File: config.mk
export PLATFORM = ihp-sg13g2
export DESIGN_NAME = mux_arbiter
export DESIGN_NICKNAME = d
export VERILOG_FILES = /design/src/rtl/mux_arbiter_pkg.sv /design/src/rtl/mux_arbiter_rr_pick.sv /design/src/rtl/mux_arbiter.sv
export SDC_FILE = /design/constraint.sdc
export NUM_CORES = 1
export LEC_CHECK = 0
export BUFFER_PORTS_ARGS = -buffer_cell sg13g2_buf_2
export CORE_AREA = 25 25 88 91
export CTS_CLUSTER_DIAMETER = 200
export DETAILED_ROUTE_END_ITERATION = 10
export DIE_AREA = 0 0 113 116
export MAX_ROUTING_LAYER = Metal4
export PLACE_DENSITY = 0.52
export SLEW_MARGIN = 0
export SYNTH_ARGS = -nofsm -noshare
export SYNTH_HDL_FRONTEND = slang
export SYNTH_HIERARCHICAL = 1
export SYNTH_SLANG_ARGS = --single-unit
File: constraint.sdc
create_clock -name clk -period 1 [get_ports clk]
set_clock_uncertainty 0.1 [all_clocks]
set_input_delay 0.15 -clock clk [delete_from_list [all_inputs] [get_ports clk]]
set_output_delay 0.15 -clock clk [all_outputs]
set_load 0.03 [all_outputs]
File: src/rtl/mux_arbiter_pkg.sv
// Shared constants, output-register state encoding and helpers for mux_arbiter.
// Latency: n/a (declarations only).
// Backpressure: n/a.
package mux_arbiter_pkg;

  localparam int NUM_REQ = 4;
  localparam int SEL_W   = 2;

  // Output register occupancy.
  typedef enum logic {
    ST_EMPTY = 1'b0,
    ST_FULL  = 1'b1
  } out_state_e;

  // One-hot decode of a requester index.
  function automatic logic [NUM_REQ-1:0] onehot(input logic [SEL_W-1:0] idx);
    logic [NUM_REQ-1:0] v;
    v = '0;
    v[idx] = 1'b1;
    return v;
  endfunction

endpackage

File: src/rtl/mux_arbiter_rr_pick.sv
// rr_pick: combinational 4-way round-robin priority picker.
// Latency: purely combinational, zero cycles.
// Backpressure: none; the caller decides whether the pick is used.
// Ports:
//   req_eff  in  4  eligible requests
//   ptr      in  2  highest-priority index for this pick
//   win_oh   out 4  one-hot winner (0 when nothing requests)
//   win_idx  out 2  winner index (0 when nothing requests)
//   any      out 1  at least one eligible request
module rr_pick
  import mux_arbiter_pkg::*;
(
  input  logic [NUM_REQ-1:0] req_eff,
  input  logic [SEL_W-1:0]   ptr,
  output logic [NUM_REQ-1:0] win_oh,
  output logic [SEL_W-1:0]   win_idx,
  output logic               any
);

  logic [2*NUM_REQ-1:0] req_dbl;
  logic [2*NUM_REQ-1:0] req_shift;
  logic [NUM_REQ-1:0]   req_rot;
  logic [SEL_W-1:0]     offset;

  // Rotate so that bit 0 of req_rot is the requester at ptr; the lowest set
  // bit of the rotated vector is then the round-robin winner.
  assign req_dbl   = {req_eff, req_eff};
  assign req_shift = req_dbl >> ptr;
  assign req_rot   = req_shift[NUM_REQ-1:0];

  always_comb begin
    offset = '0;
    for (int k = NUM_REQ - 1; k >= 0; k--) begin
      if (req_rot[k]) offset = SEL_W'(k);
    end
  end

  assign any     = |req_eff;
  assign win_idx = any ? (ptr + offset) : '0;
  assign win_oh  = any ? onehot(ptr + offset) : '0;

endmodule

File: src/rtl/mux_arbiter.sv
// mux_arbiter: round-robin share of a 4:1 word mux feeding one registered output stream.
// Latency: 1 cycle from granted request to out_valid/out_data/sel.
// Backpressure: out_ready low while full holds the output and suppresses all grants.
// Ports:
//   clk, rst              clock, asynchronous active-high reset
//   req[3:0]              per-requester word valid
//   data_in[4*WIDTH-1:0]  requester words, word i at [i*WIDTH +: WIDTH]
//   last[3:0]             end-of-burst markers (only used with MUX_ARB_LOCK_EN)
//   gnt[3:0]              one-hot capture acknowledge (combinational)
//   sel[1:0]              index of requester whose word sits in out_data
//   out_valid/out_data    registered output word
//   out_ready             downstream accepts out_data
// Build option MUX_ARB_LOCK_EN: once a requester wins a beat without last,
// it keeps the mux until it delivers a beat with last set.
module mux_arbiter
  import mux_arbiter_pkg::*;
#(
  parameter int WIDTH = 1
) (
  input  logic                     clk,
  input  logic                     rst,
  input  logic [NUM_REQ-1:0]       req,
  input  logic [NUM_REQ*WIDTH-1:0] data_in,
  input  logic [NUM_REQ-1:0]       last,
  output logic [NUM_REQ-1:0]       gnt,
  output logic [SEL_W-1:0]         sel,
  output logic                     out_valid,
  output logic [WIDTH-1:0]         out_data,
  input  logic                     out_ready
);

  out_state_e          state_q;
  out_state_e          state_d;
  logic [SEL_W-1:0]    ptr;
  logic [NUM_REQ-1:0]  req_eff;
  logic [NUM_REQ-1:0]  win_oh;
  logic [SEL_W-1:0]    win_idx;
  logic                win_any;
  logic                load;
  logic [WIDTH-1:0]    word_sel;

`ifdef MUX_ARB_LOCK_EN
  logic                lock_vld;
  logic [SEL_W-1:0]    lock_idx;

  // While a burst is open only the lock owner is eligible.
  assign req_eff = lock_vld ? (req & onehot(lock_idx)) : req;
`else
  logic unused_last;
  assign unused_last = ^last;
  assign req_eff     = req;
`endif

  rr_pick u_rr_pick (
    .req_eff (req_eff),
    .ptr     (ptr),
    .win_oh  (win_oh),
    .win_idx (win_idx),
    .any     (win_any)
  );

  assign out_valid = (state_q == ST_FULL);

  // Grants are held off during reset so nothing is acknowledged that will
  // not be captured.
  assign load = !rst && win_any && (!out_valid || out_ready);
  assign gnt  = load ? win_oh : '0;

  always_comb begin
    word_sel = '0;
    for (int i = 0; i < NUM_REQ; i++) begin
      if (win_oh[i]) word_sel = data_in[i*WIDTH +: WIDTH];
    end
  end

  // Output register occupancy FSM.
  always_comb begin
    state_d = state_q;
    case (state_q)
      ST_EMPTY: if (load) state_d = ST_FULL;
      ST_FULL:  if (out_ready && !load) state_d = ST_EMPTY;
      default:  state_d = ST_EMPTY;
    endcase
  end

  always_ff @(posedge clk or posedge rst) begin
    if (rst) state_q <= ST_EMPTY;
    else     state_q <= state_d;
  end

  // Payload and select only change on a load; a drain leaves them as-is.
  always_ff @(posedge clk or posedge rst) begin
    if (rst) begin
      out_data <= '0;
      sel      <= '0;
    end else if (load) begin
      out_data <= word_sel;
      sel      <= win_idx;
    end
  end

`ifdef MUX_ARB_LOCK_EN
  // The pointer only moves past a requester once its burst is closed, so the
  // next arbitration after a burst starts at the following requester.
  always_ff @(posedge clk or posedge rst) begin
    if (rst) begin
      ptr      <= '0;
      lock_vld <= 1'b0;
      lock_idx <= '0;
    end else if (load) begin
      if (last[win_idx]) begin
        ptr      <= win_idx + SEL_W'(1);
        lock_vld <= 1'b0;
      end else begin
        lock_vld <= 1'b1;
        lock_idx <= win_idx;
      end
    end
  end
`else
  always_ff @(posedge clk or posedge rst) begin
    if (rst)       ptr <= '0;
    else if (load) ptr <= win_idx + SEL_W'(1);
  end
`endif

endmodule

==> results.py, run 1 <==
metrics = {
    "drt": {
        "wl_mm": 2.44,
        "detail_route.first_pass.iterations": 4,
        "drc": 0,
        "drtIter0Drc": 36,
        "wl_metal3_mm": 1.05,
        "avgViaCountPerCell": 5.11,
        "wl_metal4_um": 42,
        "dr_total_vias": 582,
        "ant_nets": 0,
        "wl_metal2_mm": 1.35,
        "wire_per_inst_um": 21.4,
    },
    "timing": {
        "setup_slack_ns": -0.173,
        "drv_fanout": 0,
        "holdWs_ns": 0.166,
        "rsz0062_at_grt": "true",
        "relSlewSlack_pct": 90.6,
        "fmax_mhz": 852,
        "hold_violations": 0,
        "worst_slew_pin_slew_ns": 0.236,
        "drv_slew": 0,
        "finalCriticalPeriod_ns": 1.17,
        "setup_viol": 9,
        "post-route-period-util_pct": 117,
    },
    "pwr": {
        "pwr-share-clk_pct": 9.9,
        "power_w": 0.00130,
        "power.share.switching_pct": 33.5,
        "p_leak_nw": 169,
        "pwr-share-seq_pct": 38.8,
        "p_switching_w": 0.000437,
        "vdd_drop_max_mv": 4.10,
        "cell_internal_pwr_w": 0.000867,
        "p_comb_share_pct": 51.3,
        "p_per_area_nw_per_um2": 950,
    },
    "setup_path": {
        "worstSetupPathType": "reg2out",
        "cp_max_fo": 5,
        "cp.arrival_ns": 0.92,
        "crit_top_cell": "buf_8",
        "critical_path.cell_chain": "buf_8 > nand2_2 > a21o_1 > a21oi_2 > and2_1 > buf_8",
        "critPathLaunchType": "register",
        "crit_required_ns": 0.75,
        "slowest_stage": "dfrbpq_2",
        "crit_path_end_kind": "primary output",
        "crit_path_max_incr_delay_ns": 0.22,
    },
    "die": {
        "tap_cells": 0,
        "die_area_um2": 13100,
        "coreArea_um2": 4010,
        "rows": 17,
        "fp.dieH_um": 116,
        "pin_count": 23,
        "initial_core_util_pct": 22.0,
        "dieWidth_um": 113,
    },
    "synthesis": {
        "synth_area_leaders": "dfrbpq_1 (33%), a21oi_1 (8.2%), a221oi_1 (6.6%), buf_8 (5.3%), and2_1 (5.1%)",
        "synthTopCellsByCount": "a21oi_1 (8), inv_1 (8), dfrbpq_1 (6)",
        "syn-cell-area_um2": 884,
        "ys.flop_type": "dfrbpq_1",
        "synth_warnings": 4,
        "avgSynthCellArea_um2": 13.8,
        "ys_types": 22,
        "syn_inst": 64,
        "synth-seq-cells": 6,
        "synth_top_cell_by_area": "dfrbpq_1",
        "seq_area_frac_synth_pct": 33.3,
        "syn-num-nets": 79,
        "synth.top_cell.area_share_pct": 33.3,
    },
    "clocking": {
        "cts_tree": "done",
        "h-tree-depth": 1,
        "clkTransAtPathRegs_ns": 0.04,
        "numCtsBuffers": 3,
        "clockBufferDepth": 2,
        "clock_latency_ns": 0.15,
        "clock-sinks": 6,
        "cts_root_buf": "buf_2",
    },
    "layout": {
        "fin_cells": 114,
        "utilization_pct": 34.3,
        "area_growth_pct": 55.4,
        "finalNetCount": 130,
        "drive_gt1_share_pct": 34.2,
        "antennaDiodeCount": 0,
    },
    "global_route": {
        "grt_pass1_vias": 581,
        "overflow": 0,
        "antenna_found_initial": 0,
        "grt_max_degree": 9,
        "grt_usage_pct": 3.75,
        "grt_pass1_wl_mm": 3.85,
    },
    "place": {
        "dp_slack_ns": -0.206,
        "gp_congestion": 0.625,
        "io_buffers": 18,
        "dp_cells": 103,
        "hpwl_mm": 1.92,
    },
    "run": {
        "drv_cap": 0,
    },
    "run_status": {
        "run_status": "finished, violations left",
        "violations": "negative setup slack",
    },
    "hold_path": {
        "min_path_type": "in2reg",
    },
}
routing by layer:
| layer | vias to the layer above | part of all wire (%) | global-route usage [%] |
|---|---|---|---|
| Metal1 | 323 | - | - |
| Metal2 | 248 | 55 | 7.14 |
| Metal3 | 11 | 43 | 4.03 |
| Metal4 | 0 | 1.7 | 0 |
| Metal5 | - | 0 | - |
worst paths after layout:
path / start / to / slack (ns) / cells after the start
worst max-delay path: ptr[1] / gnt[0] / -0.17 / 6
worst min-delay path: data_in[3] / out_data / 0.17 / 3
worst max register to register: ptr[1] / out_data / -0.16 / 8
worst min register to register: out_data / out_data / 0.21 / 2
max in group asynchronous: rst / sel[1] / 0.53 / 2
min in group asynchronous: rst / ptr[1] / 0.24 / 2
metrics by stage:
| stage | instance area [um2] | setup TNS, ns |
|---|---|---|
| 2_1_floorplan | 889 | -0.0184 |
| 3_3_place_gp | 1210 | -0.898 |
| 3_5_place_dp | 1210 | -0.976 |
| 4_1_cts | 1350 | -1.33 |
| 5_1_grt | 1370 | -2.15 |
| 6_report | 1370 | -1.34 |
cell type report:
class	instances	area, um2
fill	288	2640
clock buffer	4	34.5
inverter	8	43.5
timing repair buffer	48	468
sequential	6	298
multi-input combinational	48	530
critical path, delay by kind of cell (launching register included):
family | cells | cell delay (ns)
DFF | 1 | 0.22
AOI/OAI and AO/OA | 2 | 0.20
buffers and inverters | 2 | 0.18
and+or+nand+nor | 2 | 0.18
layout by cell type (no fill, tap or decap):
cell / netlist / final
a21oi_2: 0 / 3
dfrbpq_1: 6 / 4
nor2b_2: 1 / 2
nand4_1: 1 / 1
nor3_1: 1 / 1
buf_8: 2 / 5
o21ai_1: 3 / 3
buf_2: 0 / 20
a21o_1: 3 / 3
nand2b_1: 3 / 3
and2_1: 5 / 5
nand2b_2: 1 / 1
a21oi_1: 8 / 5
nor2_1: 5 / 4
a22oi_1: 1 / 1
mux2_1: 2 / 2
buf_4: 0 / 1
mux2_2: 1 / 1
xnor2_1: 1 / 1
nand2_2: 1 / 3
nor2_2: 0 / 1
buf_1: 0 / 26
or2_1: 1 / 1
nand2_1: 5 / 3
a221oi_1: 4 / 4
dfrbpq_2: 0 / 2
inv_1: 8 / 8
cell families after synthesis:
kind of cell,Yosys count,share of synthesized area (%)
DFF,6,33.3
xor gates and xnor gates,1,1.64
buffers and inverters,10,10.3
AOI/OAI and AO/OA,19,23.4
and+or+nand+nor,25,25.1
muxes,3,6.37
state kept, by name, indices dropped and copies added, names as in the netlist:
signal / flops
out_data: 1
out_valid: 1
ptr: 2
sel: 2
power groups by stage:
stage / clock network, W / registers [W] / logic (W)
after global placement: 0 / 0.000521 / 0.000555
after global routing: 0.000145 / 0.000520 / 0.000740
after floorplan: 0 / 0.000550 / 0.000325
after detailed placement: 0 / 0.000522 / 0.000563
after CTS: 0.000133 / 0.000512 / 0.000644
final: 0.000129 / 0.000506 / 0.000669
repair_timing:
item | in CTS | in global routing
setup buffers | 5 | 2
hold buffers | 0 | 0
gates cloned | 0 | 0
endpoints found under the setup margin | 9 | 9
pin swaps | 6 | 5
resized for setup | 12 | 3
Power figures use the tool's default switching activity.
==> run 2: changes to the inputs <==
--- a/config.mk
+++ b/config.mk
@@ -11,9 +11,8 @@
 export DETAILED_ROUTE_END_ITERATION = 10
 export DIE_AREA = 0 0 113 116
 export MAX_ROUTING_LAYER = Metal4
-export PLACE_DENSITY = 0.52
+export PLACE_DENSITY = 0.53
 export SLEW_MARGIN = 0
 export SYNTH_ARGS = -nofsm -noshare
 export SYNTH_HDL_FRONTEND = slang
-export SYNTH_HIERARCHICAL = 1
 export SYNTH_SLANG_ARGS = --single-unit
==> run 2 against run 1 <==
Effect of this change:
- the run still ends with negative setup slack unresolved
- maximum frequency decreased by 13%
- combinational power down 0.9%
- worst hold slack worse by 0.044 ns
- core utilization increased by 4.8 points
- synthesized cell count rose by 4.7%
- wire length rose by 7.5%
- clock-buffer cell count down 1
- power shrank 3.9%
- cell count grew 17%
- global-route usage fell by 0.076 points
==> results.py, run 2 <==
metrics = {
    "drt": {
        "avgViaCountPerCell": 5.00,
        "drtIter0Drc": 44,
        "drc": 0,
        "wl_mm": 2.63,
        "detail_route.first_pass.iterations": 4,
        "dr_total_vias": 665,
        "ant_nets": 0,
        "wire_per_inst_um": 19.7,
    },
    "setup_path": {
        "crit_start": "ptr[1]",
        "cp_num_buf_inv": 2,
        "cp.arrival_ns": 1.09,
        "crit_path_max_incr_delay_ns": 0.21,
        "crit_path_end": "gnt[1]",
        "r2r_start": "ptr[1]",
        "r2r_slack_ns": -0.26,
        "cp_max_fo": 4,
        "crit_required_ns": 0.75,
        "rr_endpoint": "out_data",
        "ff2ff_path_depth": 9,
        "critical_path.cell_chain": "buf_1 > nand2b_1 > a21oi_2 > a221oi_1 > and2_2 > and2_2 > buf_8",
        "critical_path.top_delay_family": "simple AND/OR/NAND/NOR gates",
        "worstSetupPathType": "reg2out",
        "critPathLaunchType": "register",
        "worst-path-stages": 7,
        "slowest_stage": "dfrbpq_2",
        "crit_top_cell": "and2_2",
        "crit_path_end_kind": "primary output",
    },
    "die": {
        "coreArea_um2": 4010,
        "dieWidth_um": 113,
        "rows": 17,
        "initial_core_util_pct": 23.0,
        "die_area_um2": 13100,
        "tap_cells": 0,
        "pin_count": 23,
        "fp.dieH_um": 116,
    },
    "layout": {
        "multi_input_area_um2": 577,
        "final_cell_mix": "buf_1 (38), buf_2 (21), nor2_1 (8)",
        "biggestRegsByFlops": "ptr: 2 flops, sel: 2 flops",
        "antennaDiodeCount": 0,
        "regArea_um2": 299,
        "finalNetCount": 150,
        "area_growth_pct": 69.9,
        "drive_gt1_share_pct": 36.1,
        "final_common_cell": "buf_1",
        "nFillCells": 271,
    },
    "synthesis": {
        "avgSynthCellArea_um2": 13.8,
        "synthMuxAreaShare_pct": 1.97,
        "synth.most_common_cell": "nor2_1",
        "synth_area_leaders": "dfrbpq_1 (32%), nor2_1 (7.1%), buf_16 (4.9%), nand4_1 (3.5%), a221oi_1 (3.1%)",
        "synth_top_cell_by_area": "dfrbpq_1",
        "synth-seq-cells": 6,
        "synth-xor-area-share_pct": 0,
        "syn_inst": 67,
        "synth_warnings": 1,
        "syn-cell-area_um2": 922,
        "synthSimpleGateAreaFrac_pct": 44.3,
        "synth_compound_area_share_pct": 13.0,
        "synth_comb_area_leader": "simple AND/OR/NAND/NOR gates",
        "synth.top_cell.area_share_pct": 31.9,
        "ys_types": 29,
        "synthTopCellsByCount": "nor2_1 (9), dfrbpq_1 (6), inv_1 (5)",
        "syn-num-nets": 82,
        "seq_area_frac_synth_pct": 31.9,
        "ys.flop_type": "dfrbpq_1",
    },
    "timing": {
        "hold_violations": 0,
        "fmax_mhz": 744,
        "setup_slack_ns": -0.343,
        "drv_fanout": 0,
        "finalCriticalPeriod_ns": 1.34,
        "setup_tns_ns": -1.82,
        "worst_slew_pin_slew_ns": 0.174,
        "setup_viol": 9,
        "relSlewSlack_pct": 93.1,
        "post-route-period-util_pct": 134,
        "rsz0062_at_grt": "true",
        "drv_slew": 0,
    },
    "clocking": {
        "clkTransAtPathRegs_ns": 0.04,
        "numCtsBuffers": 3,
        "cts_tree": "done",
        "clock_latency_ns": 0.14,
        "hold_buffers": 0,
        "cts_root_buf": "buf_2",
        "clockBufferDepth": 2,
        "h-tree-depth": 1,
        "clock-sinks": 6,
    },
    "place": {
        "dp_slack_ns": -0.305,
        "gp_congestion": 0.590,
        "hpwl_mm": 2.00,
        "io_buffers": 18,
    },
    "global_route": {
        "grt_usage_pct": 3.67,
        "antenna_found_initial": 0,
        "grt_max_degree": 9,
        "grt_pass1_wl_mm": 3.84,
        "grt_pass1_vias": 643,
        "overflow": 0,
    },
    "pwr": {
        "p_comb_share_pct": 52.9,
        "power_w": 0.00125,
        "vdd_drop_max_mv": 7.17,
        "power.share.switching_pct": 33.0,
        "cell_internal_pwr_w": 0.000840,
        "pwr-share-seq_pct": 38.3,
        "pwr-share-clk_pct": 8.8,
        "p_leak_nw": 161,
        "p_per_area_nw_per_um2": 801,
        "p_switching_w": 0.000413,
    },
    "run": {
        "drv_cap": 0,
    },
    "run_status": {
        "run_status": "finished, violations left",
        "violations": "negative setup slack",
    },
    "hold_path": {
        "min_path_type": "in2reg",
    },
}
## run 2: layout make-up
type                    count  share of cell area, %
inverters                   5                   1.85
clock buffers               3                   1.74
flip-flops and latches      6                   19.1
multi-input cells          54                   36.8
repair buffers             65                   40.4
## run 2: logic make-up after synthesis
group / Yosys count
AND/OR/NAND/NOR: 42
flip-flops: 6
buffers and inverters: 7
multiplexers: 1
AO/OA/AOI/OAI: 11
## run 2: how the worst min path moves through the flow
stage,startpoint,end,slack [ns],cells past startpoint
floorplan,data_in[0],out_data,0.19,2
detailed placement,sel[0],sel[0],0.19,2
finish,data_in[0],out_data,0.12,3
global route,out_ready,out_valid,0.13,3
global placement,sel[0],sel[0],0.19,2
CTS,data_in[0],out_data,0.12,3
## run 2: layer usage
layer | GRT usage [%] | routed length (um)
Metal5 | - | 0
Metal4 | 0 | 18
Metal3 | 3.67 | 972
Metal2 | 7.35 | 1630
## run 2: repair_timing
action	4_1_cts	5_1_grt
endpoints found under the hold margin	0	0
pin swaps	13	10
endpoints found under the setup margin	8	9
setup buffers	9	5
gates resized for setup	13	7
## run 2: tightest hold or removal path: cells and delay by family
family	cells	cell delay, ns
buffers and inverters	1	0.06
AND/OR/NAND/NOR	2	0.12
## run 2: metrics by stage
step           hold slack, ns  instance area [um2]  util, %  std cells
2_1_floorplan           0.190                  962        -         67
3_3_place_gp            0.191                 1320     33.0        119
3_5_place_dp            0.192                 1320     33.0        119
4_1_cts                 0.120                 1490     37.1        129
5_1_grt                 0.127                 1570     39.0        133
6_report                0.122                 1570     39.0        133
## run 2: power by group through the flow
stage / registers (W) / logic, W / clock network, W
floorplan: 0.000512 / 0.000303 / 0
global placement: 0.000477 / 0.000535 / 0
detailed placement: 0.000475 / 0.000541 / 0
CTS: 0.000478 / 0.000626 / 0.000114
global route: 0.000488 / 0.000722 / 0.000126
finish: 0.000480 / 0.000663 / 0.000111
==> run 3: changes to the inputs <==
--- a/config.mk
+++ b/config.mk
@@ -10,7 +10,6 @@
 export CTS_CLUSTER_DIAMETER = 200
 export DETAILED_ROUTE_END_ITERATION = 10
 export DIE_AREA = 0 0 113 116
-export MAX_ROUTING_LAYER = Metal4
 export PLACE_DENSITY = 0.53
 export SLEW_MARGIN = 0
 export SYNTH_ARGS = -nofsm -noshare
==> run 3 against run 2 <==
Effect of this change:
- the flow still finishes with violations (negative setup slack)
- maximum frequency about the same
- core utilization unchanged
- sequential share of layout area unchanged
- design area unchanged
- global-route usage decreased by 1.0 points
- critical endpoint unchanged
- register-to-register slack about the same
- sequential cell count unchanged
- worst hold slack about the same
- cell count unchanged
==> results.py, run 3 (synthesized netlist as in run 2, its figures left out) <==
metrics = {
    "drt": {
        "avgViaCountPerCell": 4.93,
        "wl_metal4_um": 14,
        "wire_per_inst_um": 19.7,
        "dr_total_vias": 656,
        "wl_metal2_mm": 1.65,
        "drc": 0,
        "drtIter0Drc": 47,
        "detail_route.first_pass.iterations": 4,
        "wl_mm": 2.62,
        "wl_metal3_um": 958,
        "ant_nets": 0,
    },
    "timing": {
        "setup_tns_ns": -1.82,
        "relSlewSlack_pct": 93.1,
        "post-route-period-util_pct": 134,
        "holdWs_ns": 0.122,
        "fmax_mhz": 745,
        "rsz0062_at_grt": "true",
        "finalCriticalPeriod_ns": 1.34,
        "drv_slew": 0,
        "setup_slack_ns": -0.343,
        "drv_fanout": 0,
        "worst_slew_pin_slew_ns": 0.173,
        "hold_violations": 0,
        "setup_viol": 9,
    },
    "die": {
        "pin_count": 23,
        "dieWidth_um": 113,
        "rows": 17,
        "fp.dieH_um": 116,
        "initial_core_util_pct": 23.0,
        "coreArea_um2": 4010,
        "tap_cells": 0,
        "die_area_um2": 13100,
    },
    "layout": {
        "final_cell_mix": "buf_1 (38), buf_2 (21), nor2_1 (8)",
        "antennaDiodeCount": 0,
        "area_growth_pct": 69.9,
        "final_common_cell": "buf_1",
        "drive_gt1_share_pct": 36.1,
        "finalNetCount": 150,
        "biggestRegsByFlops": "ptr: 2 flops, sel: 2 flops",
        "fin_area_um2": 1570,
    },
    "clocking": {
        "h-tree-depth": 1,
        "cts_tree": "done",
        "clockBufferDepth": 2,
        "clkTransAtPathRegs_ns": 0.04,
        "clock_latency_ns": 0.14,
        "numCtsBuffers": 3,
        "cts_root_buf": "buf_2",
        "clock-sinks": 6,
    },
    "place": {
        "dp_slack_ns": -0.305,
        "gp_congestion": 0.480,
        "place_area_um2": 1320,
        "io_buffers": 18,
        "hpwl_mm": 2.00,
    },
    "setup_path": {
        "critPathLaunchType": "register",
        "crit_path_end_kind": "primary output",
        "r2r_slack_ns": -0.26,
        "cp_max_fo": 4,
        "cp.arrival_ns": 1.09,
        "crit_required_ns": 0.75,
        "worstSetupPathType": "reg2out",
    },
    "run_status": {
        "violations": "negative setup slack",
        "run_status": "finished, violations left",
    },
    "hold_path": {
        "min_path_type": "in2reg",
    },
    "global_route": {
        "grt_usage_pct": 2.66,
        "grt_max_degree": 9,
        "overflow": 0,
        "grt_pass1_vias": 643,
        "grt_pass1_wl_mm": 3.82,
        "antenna_found_initial": 0,
    },
    "pwr": {
        "vdd_drop_max_mv": 7.17,
        "p_leak_nw": 161,
        "p_per_area_nw_per_um2": 801,
    },
    "run": {
        "drv_cap": 0,
    },
}
## run 3: worst max-delay path: stages, from the launching register on
cell      delay, ns
dfrbpq_2       0.21
buf_1          0.09
nand2b_1       0.08
a21oi_2        0.06
a221oi_1       0.13
and2_2         0.17
and2_2         0.12
buf_8          0.08
## run 3: stage by stage
stage	util (%)	power (W)	cells
CTS	37.1	0.00122	129
finish	39.0	0.00125	133
detailed placement	33.0	0.00102	119
floorplan	-	0.000815	67
global placement	33.0	0.00101	119
global route	39.0	0.00134	133
## run 3: routing by layer
metal / global-route usage [%] / vias up / part of all wire, %
Metal1: - / 374 / -
Metal2: 7.35 / 275 / 63
Metal3: 3.67 / 7 / 37
Metal4: 0 / 0 / 0.53
Metal5: 0 / - / 0
## run 3: final cells by class
type	count	area, um2
Fill cell	271	2440
Multi-Input combinational cell	54	577
Timing Repair Buffer	65	633
Clock buffer	3	27.2
Sequential cell	6	299
Inverter	5	29.0
## run 3: worst paths after layout
path | from | to | depth (start not counted)
worst max-delay path | ptr[1] | gnt[1] | 7
worst min-delay path | data_in[0] | out_data | 3
worst max register to register | ptr[1] | out_data | 9
worst min register to register | sel[0] | sel[0] | 2
max in group asynchronous | rst | ptr[0] | 3
min in group asynchronous | rst | out_valid | 3
## run 3: report_power, final
part	switching [W]	internal, W
clock network	0.0000519	0.0000588
registers	0.0000446	0.000435
logic	0.000317	0.000346
total	0.000414	0.000840
## run 3: what timing repair did
| action | 4_1_cts | 5_1_grt |
|---|---|---|
| setup buffers | 9 | 5 |
| endpoints found under the hold margin | 0 | 0 |
| gates resized for setup | 13 | 7 |
| endpoints found under the setup margin | 8 | 9 |
| pin swaps | 13 | 10 |
| hold buffers | 0 | 0 |
